File: src/rtl/game_pkg.sv
// Shared types and constants for the game-flow controller.
package game_pkg;

  // State encoding is visible on the controller's state output.
  typedef enum logic [1:0] {
    ST_TITLE   = 2'd0,
    ST_PLAYING = 2'd1,
    ST_PAUSED  = 2'd2,
    ST_OVER    = 2'd3
  } game_state_t;

  // USB HID usage codes for the default control keys.
  localparam logic [7:0] KEYCODE_EMPTY = 8'h00;
  localparam logic [7:0] KEYCODE_SPACE = 8'h2C;
  localparam logic [7:0] KEYCODE_B     = 8'h05;
  localparam logic [7:0] KEYCODE_P     = 8'h13;

  // Width of the OVER hold counter; at least one bit even when the hold is zero frames.
  function automatic int unsigned over_cnt_width(input int unsigned frames);
    if (frames == 0) begin
      return 1;
    end
    return $clog2(frames + 1);
  endfunction

endpackage

File: src/rtl/key_edge_detect.sv
// Detects one key code across all keycode slots and produces a one-frame press edge.
module key_edge_detect #(
  parameter int unsigned NUM_KEYS = 6,
  parameter logic [7:0]  KEY      = 8'h00
) (
  input  logic                  i_frame_clk,
  input  logic                  i_reset,
  input  logic [8*NUM_KEYS-1:0] i_keycodes,
  output logic                  o_hit,
  output logic                  o_press
);

  logic w_hit;
  logic r_hit_q;

  // OR-reduce slot matches so a key duplicated in several slots still reads as one hit.
  always_comb begin
    w_hit = 1'b0;
    for (int unsigned k = 0; k < NUM_KEYS; k++) begin
      if ((KEY != 8'h00) && (i_keycodes[8*k +: 8] == KEY)) begin
        w_hit = 1'b1;
      end
    end
  end

  // History clears on reset, so a key held through reset edges on the first frame;
  // the FSM decides whether that edge matters (only start acts from TITLE).
  always_ff @(posedge i_frame_clk or posedge i_reset) begin
    if (i_reset) begin
      r_hit_q <= 1'b0;
    end else begin
      r_hit_q <= w_hit;
    end
  end

  // Rising edge of the hit level.
  always_comb begin
    o_hit   = w_hit;
    o_press = w_hit & ~r_hit_q;
  end

endmodule

File: src/rtl/game_flow_fsm.sv
// Top-level game-flow controller: turns key presses and lives into TITLE/PLAYING/PAUSED/OVER
// sequencing with registered one-frame start/back pulses and level flags.
module game_flow_fsm
  import game_pkg::*;
#(
  parameter int unsigned NUM_KEYS    = 6,
  parameter int unsigned LIFE_W      = 2,
  parameter logic [7:0]  KEY_START   = KEYCODE_SPACE,
  parameter logic [7:0]  KEY_BACK    = KEYCODE_B,
  parameter logic [7:0]  KEY_PAUSE   = KEYCODE_P,
  parameter int unsigned OVER_FRAMES = 120
) (
  input  logic                  i_frame_clk,
  input  logic                  i_reset,
  input  logic [8*NUM_KEYS-1:0] i_keycodes,
  input  logic [LIFE_W-1:0]     i_life,
  output game_state_t           o_state,
  output logic                  o_start,
  output logic                  o_back,
  output logic                  o_run_en,
  output logic                  o_paused,
  output logic                  o_game_over
);

  localparam int unsigned CNT_W = over_cnt_width(OVER_FRAMES);

  game_state_t      r_state;
  game_state_t      w_state_d;
  logic [CNT_W-1:0] r_cnt;
  logic [CNT_W-1:0] w_cnt_d;
  logic             r_start;
  logic             w_start_d;
  logic             r_back;
  logic             w_back_d;

  logic w_press_start;
  logic w_press_back;
  logic w_press_pause;
  logic w_hit_start;
  logic w_hit_back;
  logic w_hit_pause;
  logic w_unused_hits;

  // Hit levels are exported by the detector but only the edges drive the flow.
  assign w_unused_hits = w_hit_start ^ w_hit_back ^ w_hit_pause;

  key_edge_detect #(
    .NUM_KEYS (NUM_KEYS),
    .KEY      (KEY_START)
  ) u_key_start (
    .i_frame_clk (i_frame_clk),
    .i_reset     (i_reset),
    .i_keycodes  (i_keycodes),
    .o_hit       (w_hit_start),
    .o_press     (w_press_start)
  );

  key_edge_detect #(
    .NUM_KEYS (NUM_KEYS),
    .KEY      (KEY_BACK)
  ) u_key_back (
    .i_frame_clk (i_frame_clk),
    .i_reset     (i_reset),
    .i_keycodes  (i_keycodes),
    .o_hit       (w_hit_back),
    .o_press     (w_press_back)
  );

  key_edge_detect #(
    .NUM_KEYS (NUM_KEYS),
    .KEY      (KEY_PAUSE)
  ) u_key_pause (
    .i_frame_clk (i_frame_clk),
    .i_reset     (i_reset),
    .i_keycodes  (i_keycodes),
    .o_hit       (w_hit_pause),
    .o_press     (w_press_pause)
  );

  // State, OVER hold counter and pulse registers.
  always_ff @(posedge i_frame_clk or posedge i_reset) begin
    if (i_reset) begin
      r_state <= ST_TITLE;
      r_cnt   <= '0;
      r_start <= 1'b0;
      r_back  <= 1'b0;
    end else begin
      r_state <= w_state_d;
      r_cnt   <= w_cnt_d;
      r_start <= w_start_d;
      r_back  <= w_back_d;
    end
  end

  // Next-state: pulses default low so they last exactly one frame.
  // Priority: life==0 (PLAYING only) > back > pause > start.
  always_comb begin
    w_state_d = r_state;
    w_cnt_d   = r_cnt;
    w_start_d = 1'b0;
    w_back_d  = 1'b0;
    case (r_state)
      ST_TITLE: begin
        if (w_press_start) begin
          w_state_d = ST_PLAYING;
          w_start_d = 1'b1;
        end
      end
      ST_PLAYING: begin
        if (i_life == '0) begin
          w_state_d = ST_OVER;
          w_cnt_d   = CNT_W'(OVER_FRAMES);
        end else if (w_press_back) begin
          w_state_d = ST_TITLE;
          w_back_d  = 1'b1;
        end else if (w_press_pause) begin
          w_state_d = ST_PAUSED;
        end
      end
      ST_PAUSED: begin
        // Game is frozen here, so life is not examined.
        if (w_press_back) begin
          w_state_d = ST_TITLE;
          w_back_d  = 1'b1;
        end else if (w_press_pause) begin
          w_state_d = ST_PLAYING;
        end
      end
      ST_OVER: begin
        if (w_press_back) begin
          w_state_d = ST_TITLE;
          w_back_d  = 1'b1;
        end else if (r_cnt == '0) begin
          w_state_d = ST_TITLE;
        end else begin
          w_cnt_d = r_cnt - 1'b1;
        end
      end
      default: begin
        w_state_d = ST_TITLE;
      end
    endcase
  end

  // Outputs decode purely from registered state, so they are glitch-free.
  always_comb begin
    o_state     = r_state;
    o_start     = r_start;
    o_back      = r_back;
    o_run_en    = (r_state == ST_PLAYING);
    o_paused    = (r_state == ST_PAUSED);
    o_game_over = (r_state == ST_OVER);
  end

endmodule

File: config.mk
export PLATFORM = ihp-sg13g2
export DESIGN_NAME = game_flow_fsm
export DESIGN_NICKNAME = d
export VERILOG_FILES = /design/src/rtl/game_pkg.sv /design/src/rtl/key_edge_detect.sv /design/src/rtl/game_flow_fsm.sv
export SDC_FILE = /design/constraint.sdc
export NUM_CORES = 1
export LEC_CHECK = 0
export ABC_AREA = 1
export BUFFER_PORTS_ARGS = -buffer_cell sg13g2_buf_2
export CAP_MARGIN = 15
export CELL_PAD_IN_SITES_DETAIL_PLACEMENT = 1
export CELL_PAD_IN_SITES_GLOBAL_PLACEMENT = 1
export CORE_MARGIN = 25
export CORE_UTILIZATION = 37
export DETAILED_ROUTE_END_ITERATION = 6
export GPL_TIMING_DRIVEN = 1
export PLACE_DENSITY = 0.91
export SLEW_MARGIN = 20
export SYNTH_ARGS = -nofsm -noshare
export SYNTH_HDL_FRONTEND = slang
export SYNTH_HIERARCHICAL = 1
export SYNTH_SLANG_ARGS = --single-unit
File: constraint.sdc
create_clock -name i_frame_clk -period 1.2 [get_ports i_frame_clk]
set_clock_uncertainty 0.05 [all_clocks]
set_input_delay 0.18 -clock i_frame_clk [delete_from_list [all_inputs] [get_ports i_frame_clk]]
set_output_delay 0.18 -clock i_frame_clk [all_outputs]
set_load 0.1 [all_outputs]
==> results of run 1 <==
## through the flow
stage	util [%]	hold WS, ns	TNS (ns)
6_report	53.0	0.166	0
5_1_grt	53.0	0.166	-0.245
4_1_cts	52.6	0.166	0
2_1_floorplan	-	0.235	-0.508
3_3_place_gp	52.0	0.252	-0.0395
3_5_place_dp	52.0	0.255	-0.297
## sequential cells by signal (all words and copies together) (netlist names)
signal	cells
r_cnt	7
o_state	2
o_back	1
o_start	1
u_key_back/r_hit_q	1
u_key_pause/r_hit_q	1
u_key_start/r_hit_q	1
## synth_stat cells, drive strengths merged
library cell  number  area [µm²]
a21oi              5        45.4
nand2             80         646
o21ai              2        18.1
dfrbpq            14         686
or2                2        18.1
nor2b              7        85.3
nand2b            14         127
buf                2        30.8
xor2               1        14.5
nor2              62         552
inv               57         363
and2               3        27.2
nand3             21         191
nor3               4        36.3
## critical path: cells and delay by family (launching register included)
kind,cells,cell delay (ns)
simple gates,8,0.68
flops,1,0.20
buf+inv,1,0.12
## final timing paths
path | from | endpoint | cells after the start | slack [ns]
hold / removal | i_reset | u_key_start/r_hit_q | 2 | 0.17
hold reg to reg | r_cnt[4] | r_cnt[4] | 2 | 0.27
setup reg to reg | r_cnt[1] | o_state[1] | 9 | 0.03
min in group i_frame_clk | r_cnt[4] | r_cnt[4] | 2 | 0.27
max in group asynchronous | i_reset | o_back | 3 | 0.60
setup / recovery | r_cnt[1] | o_state[1] | 9 | 0.03
## cells by family (layout without fill, tap and decap cells)
logic type	Yosys count	after routing
and+or+nand+nor	193	193
buffers and inverters	59	172
DFF	14	14
AOI/OAI and AO/OA	7	7
xor gates and xnor gates	1	1
## repair_timing
action	in CTS	in global routing
resized for setup	0	7
setup buffers	0	1
setup endpoints to repair	0	9
endpoints found under the hold margin	0	0
## metal layers
layer / routed length (µm) / global-route usage (%) / part of all wire (%)
Metal4: 84 / 0 / 1.1
Metal2: 4470 / 14.7 / 57
Metal5: 1 / 0 / 0.013
Metal3: 3220 / 8.18 / 41
## report_power, final
group	switching, mW	total (mW)	internal [mW]
Combinational	0.715	1.09	0.376
Sequential	0.0887	0.918	0.829
Clock	0.102	0.195	0.0925
Total	0.906	2.20	1.30
## area by class of cell
type                            instances  share of cell area [%]
Timing Repair Buffer                  112                    24.2
Clock buffer                            3                    1.14
Multi-Input combinational cell        201                    46.9
Inverter                               57                    9.67
Sequential cell                        14                    18.1
==> flow_summary.ini, run 1 <==
[pwr]
powerDensity_nw_per_um2 = 576
finalPower_mw = 2.20
p_leak_nw = 177
ir_worst_vdd_uv = 15600

[final_layout]
area_growth_pct = 34.8
final_cell_mix = buf_2 (62), nand2_1 (56), buf_1 (50)
fin_nets = 441
antennaDiodeCount = 0
multi_input_area_um2 = 1800
drive_gt1_share_pct = 40.1
num-fill-cells = 644
register_area_um2 = 693
design_area_um2 = 3830
final_common_cell = buf_2
fin_cells = 387

[sta]
finalCriticalPeriod_ns = 1.17
finalSetupViolations = 0
final_hold_viol_count = 0
worstMarginPinSlew_ns = 0.220
slew_violations = 0
timing.fmax_mhz = 857
fin_crit_sh_pct = 97.2
drv_fanout = 0
postLayoutSetupSlackWorst_ns = 0.0337
relSlewSlack_pct = 91.2
grt_setup_unrepaired = true

[hold_path]
worstHoldPathType = in2async

[clock_network]
root_buffer = buf_4
cts_tree = done
cts_hold_buffers = 0
cts-htree-levels = 1
clkLatencyLatePin_ns = 0.18
cts_buffer_depth = 2
cts_num_sinks = 14
numCtsBuffers = 3
clk_pin_slew_ns = 0.05

[place]
pre_cts_slack_ns = -0.0797
io_buffers = 58
finalWeightedCongestion = 0.517
place_hpwl_um = 6870
place_inst = 383
post_dp_cell_area_um2 = 3760

[setup_path]
crit_path_end_kind = flip-flop
crit_chain = nor2_2 > nand3_1 > nor2b_2 > nand3_1 > nand3_1 > buf_2 > nand2_2 > nand2_2 > nand2_2
max_stage_delay_ns = 0.20
path_max_fanout = 4
critPathKind = reg2reg
startpoint_type = flip-flop
critPathSlowestCell = dfrbpq_2
worst_ep_arrival_time_ns = 1.19
required_ns = 1.22

[drt]
avgViaCountPerCell = 4.73
first_pass_iters = 4
drt-initial-drc-count = 106
wire_per_inst_um = 20.1
vias = 1832
drt-total-wl_um = 7770
drc = 0
postRouteAntennaNets = 0

[synthesis]
synth_compound_area_share_pct = 2.24
synthesis.nets = 326
synth_xor_area_share_pct = 0.511
synth_seq_cells = 14
synth.area.mux_share_pct = 0
synth_comb_area_leader = simple AND/OR/NAND/NOR gates
ys_warn_count = 6
netlist_instances = 274
synth_cell_types = 20
synth.cell_area_um2 = 2840
yosysSeqAreaShare_pct = 24.2
synthSimpleGateAreaFrac_pct = 59.2
syn_avg_cell_area_um2 = 10.4

[floorplanning]
die_h_um = 138
ios = 59
die_area_um2 = 18900
core_area_um2 = 7220
rows = 22
die_x_um = 138
num_tap_cells = 0
start_util_pct = 39.3

[run_status]
status = completed

[global_route]
grt.overflow.total = 0
antenna_found_initial = 0
grt_max_degree = 9
grt_usage_pct = 5.53
grt_pass1_wl_um = 12400
grt_pass1_vias = 2008

[run]
cap_violations = 0
(Power assumes the default switching activity.)
==> run 2: changes to the inputs <==
CORE_MARGIN = 35   (was 25)
==> flow_summary.ini, run 2 (synthesized netlist as in run 1, its figures left out) <==
[run_status]
status = completed

[floorplanning]
die_area_um2 = 24800
start_util_pct = 39.1
num_tap_cells = 0
ios = 59
rows = 22
die_x_um = 158
die_h_um = 158
core_area_um2 = 7260

[global_route]
antenna_found_initial = 0
grt_pass1_wl_um = 12900
grt_max_degree = 9
grt_usage_pct = 4.55
grt_pass1_vias = 1991
grt.overflow.total = 0

[drt]
first_pass_iters = 4
drt-initial-drc-count = 80
postRouteAntennaNets = 0
drc = 0
drt-total-wl_um = 8380
avgViaCountPerCell = 4.69
vias = 1854
wire_per_inst_um = 21.2

[pwr]
p_leak_nw = 180
finalPower_mw = 2.19
powerDensity_nw_per_um2 = 565
ir_worst_vdd_uv = 15000

[sta]
finalCriticalPeriod_ns = 1.18
worstMarginPinSlew_ns = 0.226
postLayoutSetupSlackWorst_ns = 0.0210
final_hold_viol_count = 0
timing.fmax_mhz = 848
fin_crit_sh_pct = 98.2
setup_tns_ns = 0
drv_fanout = 0
relSlewSlack_pct = 91.0
finalSetupViolations = 0
grt_setup_unrepaired = true
slew_violations = 0

[place]
place_hpwl_um = 7700
pre_cts_slack_ns = -0.0771
io_buffers = 58
finalWeightedCongestion = 0.530

[setup_path]
worst_ep_arrival_time_ns = 1.19
path_max_fanout = 6
critPathKind = reg2reg
crit_path_end_kind = flip-flop
required_ns = 1.21
startpoint_type = flip-flop

[final_layout]
area_growth_pct = 36.5
num-fill-cells = 632
largest_register_ffs = 7
largest-register = r_cnt
final_common_cell = buf_2
multi_input_area_um2 = 1780
register_area_um2 = 693
final_cell_mix = buf_2 (62), nand2_1 (61), buf_1 (57)
antennaDiodeCount = 0
drive_gt1_share_pct = 38.2
fin_nets = 449

[clock_network]
clk_pin_slew_ns = 0.05
clkLatencyLatePin_ns = 0.17
cts_num_sinks = 14
cts_tree = done
cts-htree-levels = 1
root_buffer = buf_4
numCtsBuffers = 3
cts_buffer_depth = 2
cts_hold_buffers = 0

[hold_path]
worstHoldPathType = in2async

[run]
cap_violations = 0
## run 2: cell types whose count changed in the layout (fill, tap and decap cells not counted), sizes merged
cell	delta
buf	+8
## run 2: worst max-delay path, stage by stage (launching register included)
cell	delay, ns
dfrbpq_2	0.19
nor2_2	0.06
nand3_1	0.14
nor2b_2	0.09
nand3_1	0.14
nand3_1	0.12
buf_4	0.14
nand2_2	0.05
nand2_1	0.04
nand2_1	0.04
## run 2: per-layer routing
metal	GRT usage [%]	vias to the layer above	wire, µm
Metal4	0	0	88
Metal2	12.7	783	5160
Metal5	0	-	0
Metal3	6.19	14	3130
Metal1	-	1057	-
## run 2: per-stage QoR
step / instances / util (%) / hold WS [ns] / instance area, µm²
2_1_floorplan: 274 / - / 0.235 / 2870
3_3_place_gp: 390 / 52.5 / 0.254 / 3810
3_5_place_dp: 390 / 52.5 / 0.253 / 3810
4_1_cts: 393 / 53.1 / 0.168 / 3860
5_1_grt: 395 / 53.3 / 0.173 / 3880
6_report: 395 / 53.3 / 0.168 / 3880
## run 2: power by group
part | switching, mW | total, mW | internal [mW]
clock | 0.0967 | 0.189 | 0.0924
sequential | 0.0880 | 0.917 | 0.829
combinational | 0.710 | 1.08 | 0.374
total | 0.894 | 2.19 | 1.30
## run 2: repair_timing
action / in CTS / in global routing
setup endpoints to repair: 0 / 9
resized for setup: 0 / 3
setup buffers: 0 / 2
## run 2: path summary, 6_finish.rpt
path	start	slack, ns	endpoint	cells past startpoint
min in group i_frame_clk	i_life[0]	0.26	o_back	5
max in group asynchronous	i_reset	0.65	r_cnt[3]	3
setup / recovery	r_cnt[1]	0.02	o_state[1]	9
setup reg to reg	r_cnt[1]	0.02	o_state[1]	9
hold / removal	i_reset	0.17	u_key_start/r_hit_q	2
hold reg to reg	r_cnt[3]	0.27	r_cnt[3]	2
## run 2: cell type report
| class | count | area share, % |
|---|---|---|
| multi-input combinational | 201 | 45.9 |
| timing repair buffer | 120 | 25.6 |
| sequential | 14 | 17.9 |
| inverter | 57 | 9.55 |
| clock buffer | 3 | 1.12 |
==> run 3: changes to the inputs <==
CORE_UTILIZATION = 36   (was 37)
PLACE_DENSITY = 0.92   (was 0.91)
SYNTH_HIERARCHICAL = not set   (was 1)
==> flow_summary.ini, run 3 <==
[synthesis]
synthesis.nets = 259
synthSimpleGateAreaFrac_pct = 56.4
synth_cell_types = 24
synth_seq_cells = 14
synthTopCellsByCount = nand2_1 (48), nor2_1 (30), inv_1 (25)
netlist_instances = 207
yosysSeqAreaShare_pct = 29.7
synth.cell_area_um2 = 2310
synth_xor_area_share_pct = 1.26
synth_compound_area_share_pct = 5.35
synth_ff_type = dfrbpq_1
synth_top_area_share_pct = 29.7
ys_warn_count = 1
synth.area.mux_share_pct = 0
yosys-top-cells-area = dfrbpq_1 (30%), nand2_1 (15%), nor2_1 (9.4%)
syn_avg_cell_area_um2 = 11.1
synth_comb_area_leader = simple AND/OR/NAND/NOR gates
yosysMostFrequentCell = nand2_1
synth_area_leader_cell = dfrbpq_1

[pwr]
powerDensity_nw_per_um2 = 737
internal_power_mw = 1.33
p_leak_nw = 170
clockPowerShare_pct = 8.9
switchingPower_uw = 885
p_seq_share_pct = 42.3
ir_worst_vdd_uv = 2930
switching_share_pct = 40.0
pwr-share-comb_pct = 48.8

[floorplanning]
rows = 20
ios = 59
num_tap_cells = 0
die_x_um = 150
core_area_um2 = 6020
die_h_um = 150
start_util_pct = 38.3
die_area_um2 = 22500

[setup_path]
worst_ep_arrival_time_ns = 1.16
critPathKind = reg2reg
path_max_fanout = 3
startpoint_type = flip-flop
required_ns = 1.21
crit_path_end_kind = flip-flop

[final_layout]
largest_register_ffs = 7
drive_gt1_share_pct = 36.1
area_growth_pct = 30.1
final_common_cell = buf_2
antennaDiodeCount = 0
fin_nets = 333
final_cell_mix = buf_2 (57), nand2_1 (45), nor2_1 (28)
largest-register = r_cnt
final_core_util_pct = 49.8
design_area_um2 = 3000

[clock_network]
cts_num_sinks = 14
clkLatencyLatePin_ns = 0.18
cts_buffer_depth = 2
cts_tree = done
clk_pin_slew_ns = 0.05
root_buffer = buf_4
cts-htree-levels = 1
cts_hold_buffers = 0
numCtsBuffers = 3

[global_route]
grt_usage_pct = 3.99
grt_pass1_vias = 1520
grt.overflow.total = 0
antenna_found_initial = 0
grt_pass1_wl_um = 9930
grt_max_degree = 9

[place]
finalWeightedCongestion = 0.543
post_dp_cell_area_um2 = 2900
io_buffers = 58
place_hpwl_um = 6000

[sta]
fin_crit_sh_pct = 95.9
slew_violations = 0
grt_setup_unrepaired = true
timing.fmax_mhz = 869
relSlewSlack_pct = 91.3
finalSetupViolations = 0
worstMarginPinSlew_ns = 0.219
final_hold_viol_count = 0
hold_slack_ns = 0.183
drv_fanout = 0
finalCriticalPeriod_ns = 1.15

[hold_path]
worstHoldPathType = in2reg

[drt]
first_pass_iters = 4
drt-initial-drc-count = 57
drt-total-wl_um = 6780
drc = 0
avgViaCountPerCell = 5.11
wire_per_inst_um = 24.2
postRouteAntennaNets = 0
vias = 1432

[run]
cap_violations = 0

[run_status]
status = completed
## run 3: cell types whose count changed after synthesis, moves of 5 or more
cell and change:
nor2_2 -19, inv_2 -17, nand2_1 -14, nor2b_1 +13
nand2_2 -12, inv_1 -9, nand2b_1 -7, nor3_2 +5
o21ai_1 +5
## run 3: layout make-up
class / instances / area (µm²)
Timing Repair Buffer: 69 / 611
Sequential cell: 14 / 693
Clock buffer: 4 / 50.8
Multi-Input combinational cell: 164 / 1470
Inverter: 29 / 176
Fill cell: 500 / 3020
## run 3: worst paths after layout
kind / startpoint / end / slack, ns / depth (start not counted)
worst max-delay path: r_cnt[0] / o_state[0] / 0.05 / 11
worst min-delay path: i_life[1] / r_cnt[6] / 0.18 / 4
worst max register to register: r_cnt[0] / o_state[0] / 0.05 / 11
worst min register to register: u_key_start.r_hit_q / o_start / 0.22 / 1
max in group asynchronous: i_reset / o_state[1] / 0.59 / 3
min in group asynchronous: i_reset / r_cnt[6] / 0.27 / 2
## run 3: layer usage
| metal | global-route usage, % | part of all wire [%] | vias up | wire [µm] |
|---|---|---|---|---|
| Metal2 | 11.0 | 61 | 617 | 4100 |
| Metal5 | 0 | 0 | - | 0 |
| Metal3 | 5.54 | 39 | 17 | 2630 |
| Metal4 | 0 | 0.69 | 0 | 47 |
| Metal1 | - | - | 798 | - |
## run 3: timing repair
| item | in CTS | in global routing |
|---|---|---|
| gates resized for setup | 0 | 4 |
| setup endpoints to repair | 0 | 8 |
| setup buffers | 0 | 5 |
## run 3: metrics by stage
step	worst slack, ns	TNS [ns]	total power [mW]	instances
after floorplan	-0.0806	-0.440	1.68	207
after global placement	0.0258	0	1.92	271
after detailed placement	-0.0251	-0.0830	1.95	271
after CTS	0.0288	0	2.16	275
after global routing	-0.0499	-0.164	2.31	280
final	0.0496	0	2.21	280
## run 3: kinds of logic (layout without fill, tap and decap cells)
kind of cell,after synthesis,after routing
xor gates and xnor gates,2,2
buffers and inverters,29,102
DFF,14,14
AOI/OAI and AO/OA,12,12
and+or+nand+nor,150,150
## run 3: critical path: stages (launching register included)
cell,delay [ns]
dfrbpq_2,0.19
nor2_2,0.08
nand2b_2,0.06
nor2_2,0.09
nand2_2,0.07
nor2_2,0.08
a21oi_2,0.07
nor2b_2,0.10
nor2_2,0.09
nand2_2,0.07
nand2_1,0.04
nand2_1,0.04
## run 3: power groups by stage
stage	logic [mW]	clock network, mW	registers (mW)
2_1_floorplan	0.640	0	1.04
3_3_place_gp	0.979	0	0.939
3_5_place_dp	1.01	0	0.945
4_1_cts	1.02	0.201	0.938
5_1_grt	1.16	0.213	0.945
6_report	1.08	0.197	0.935
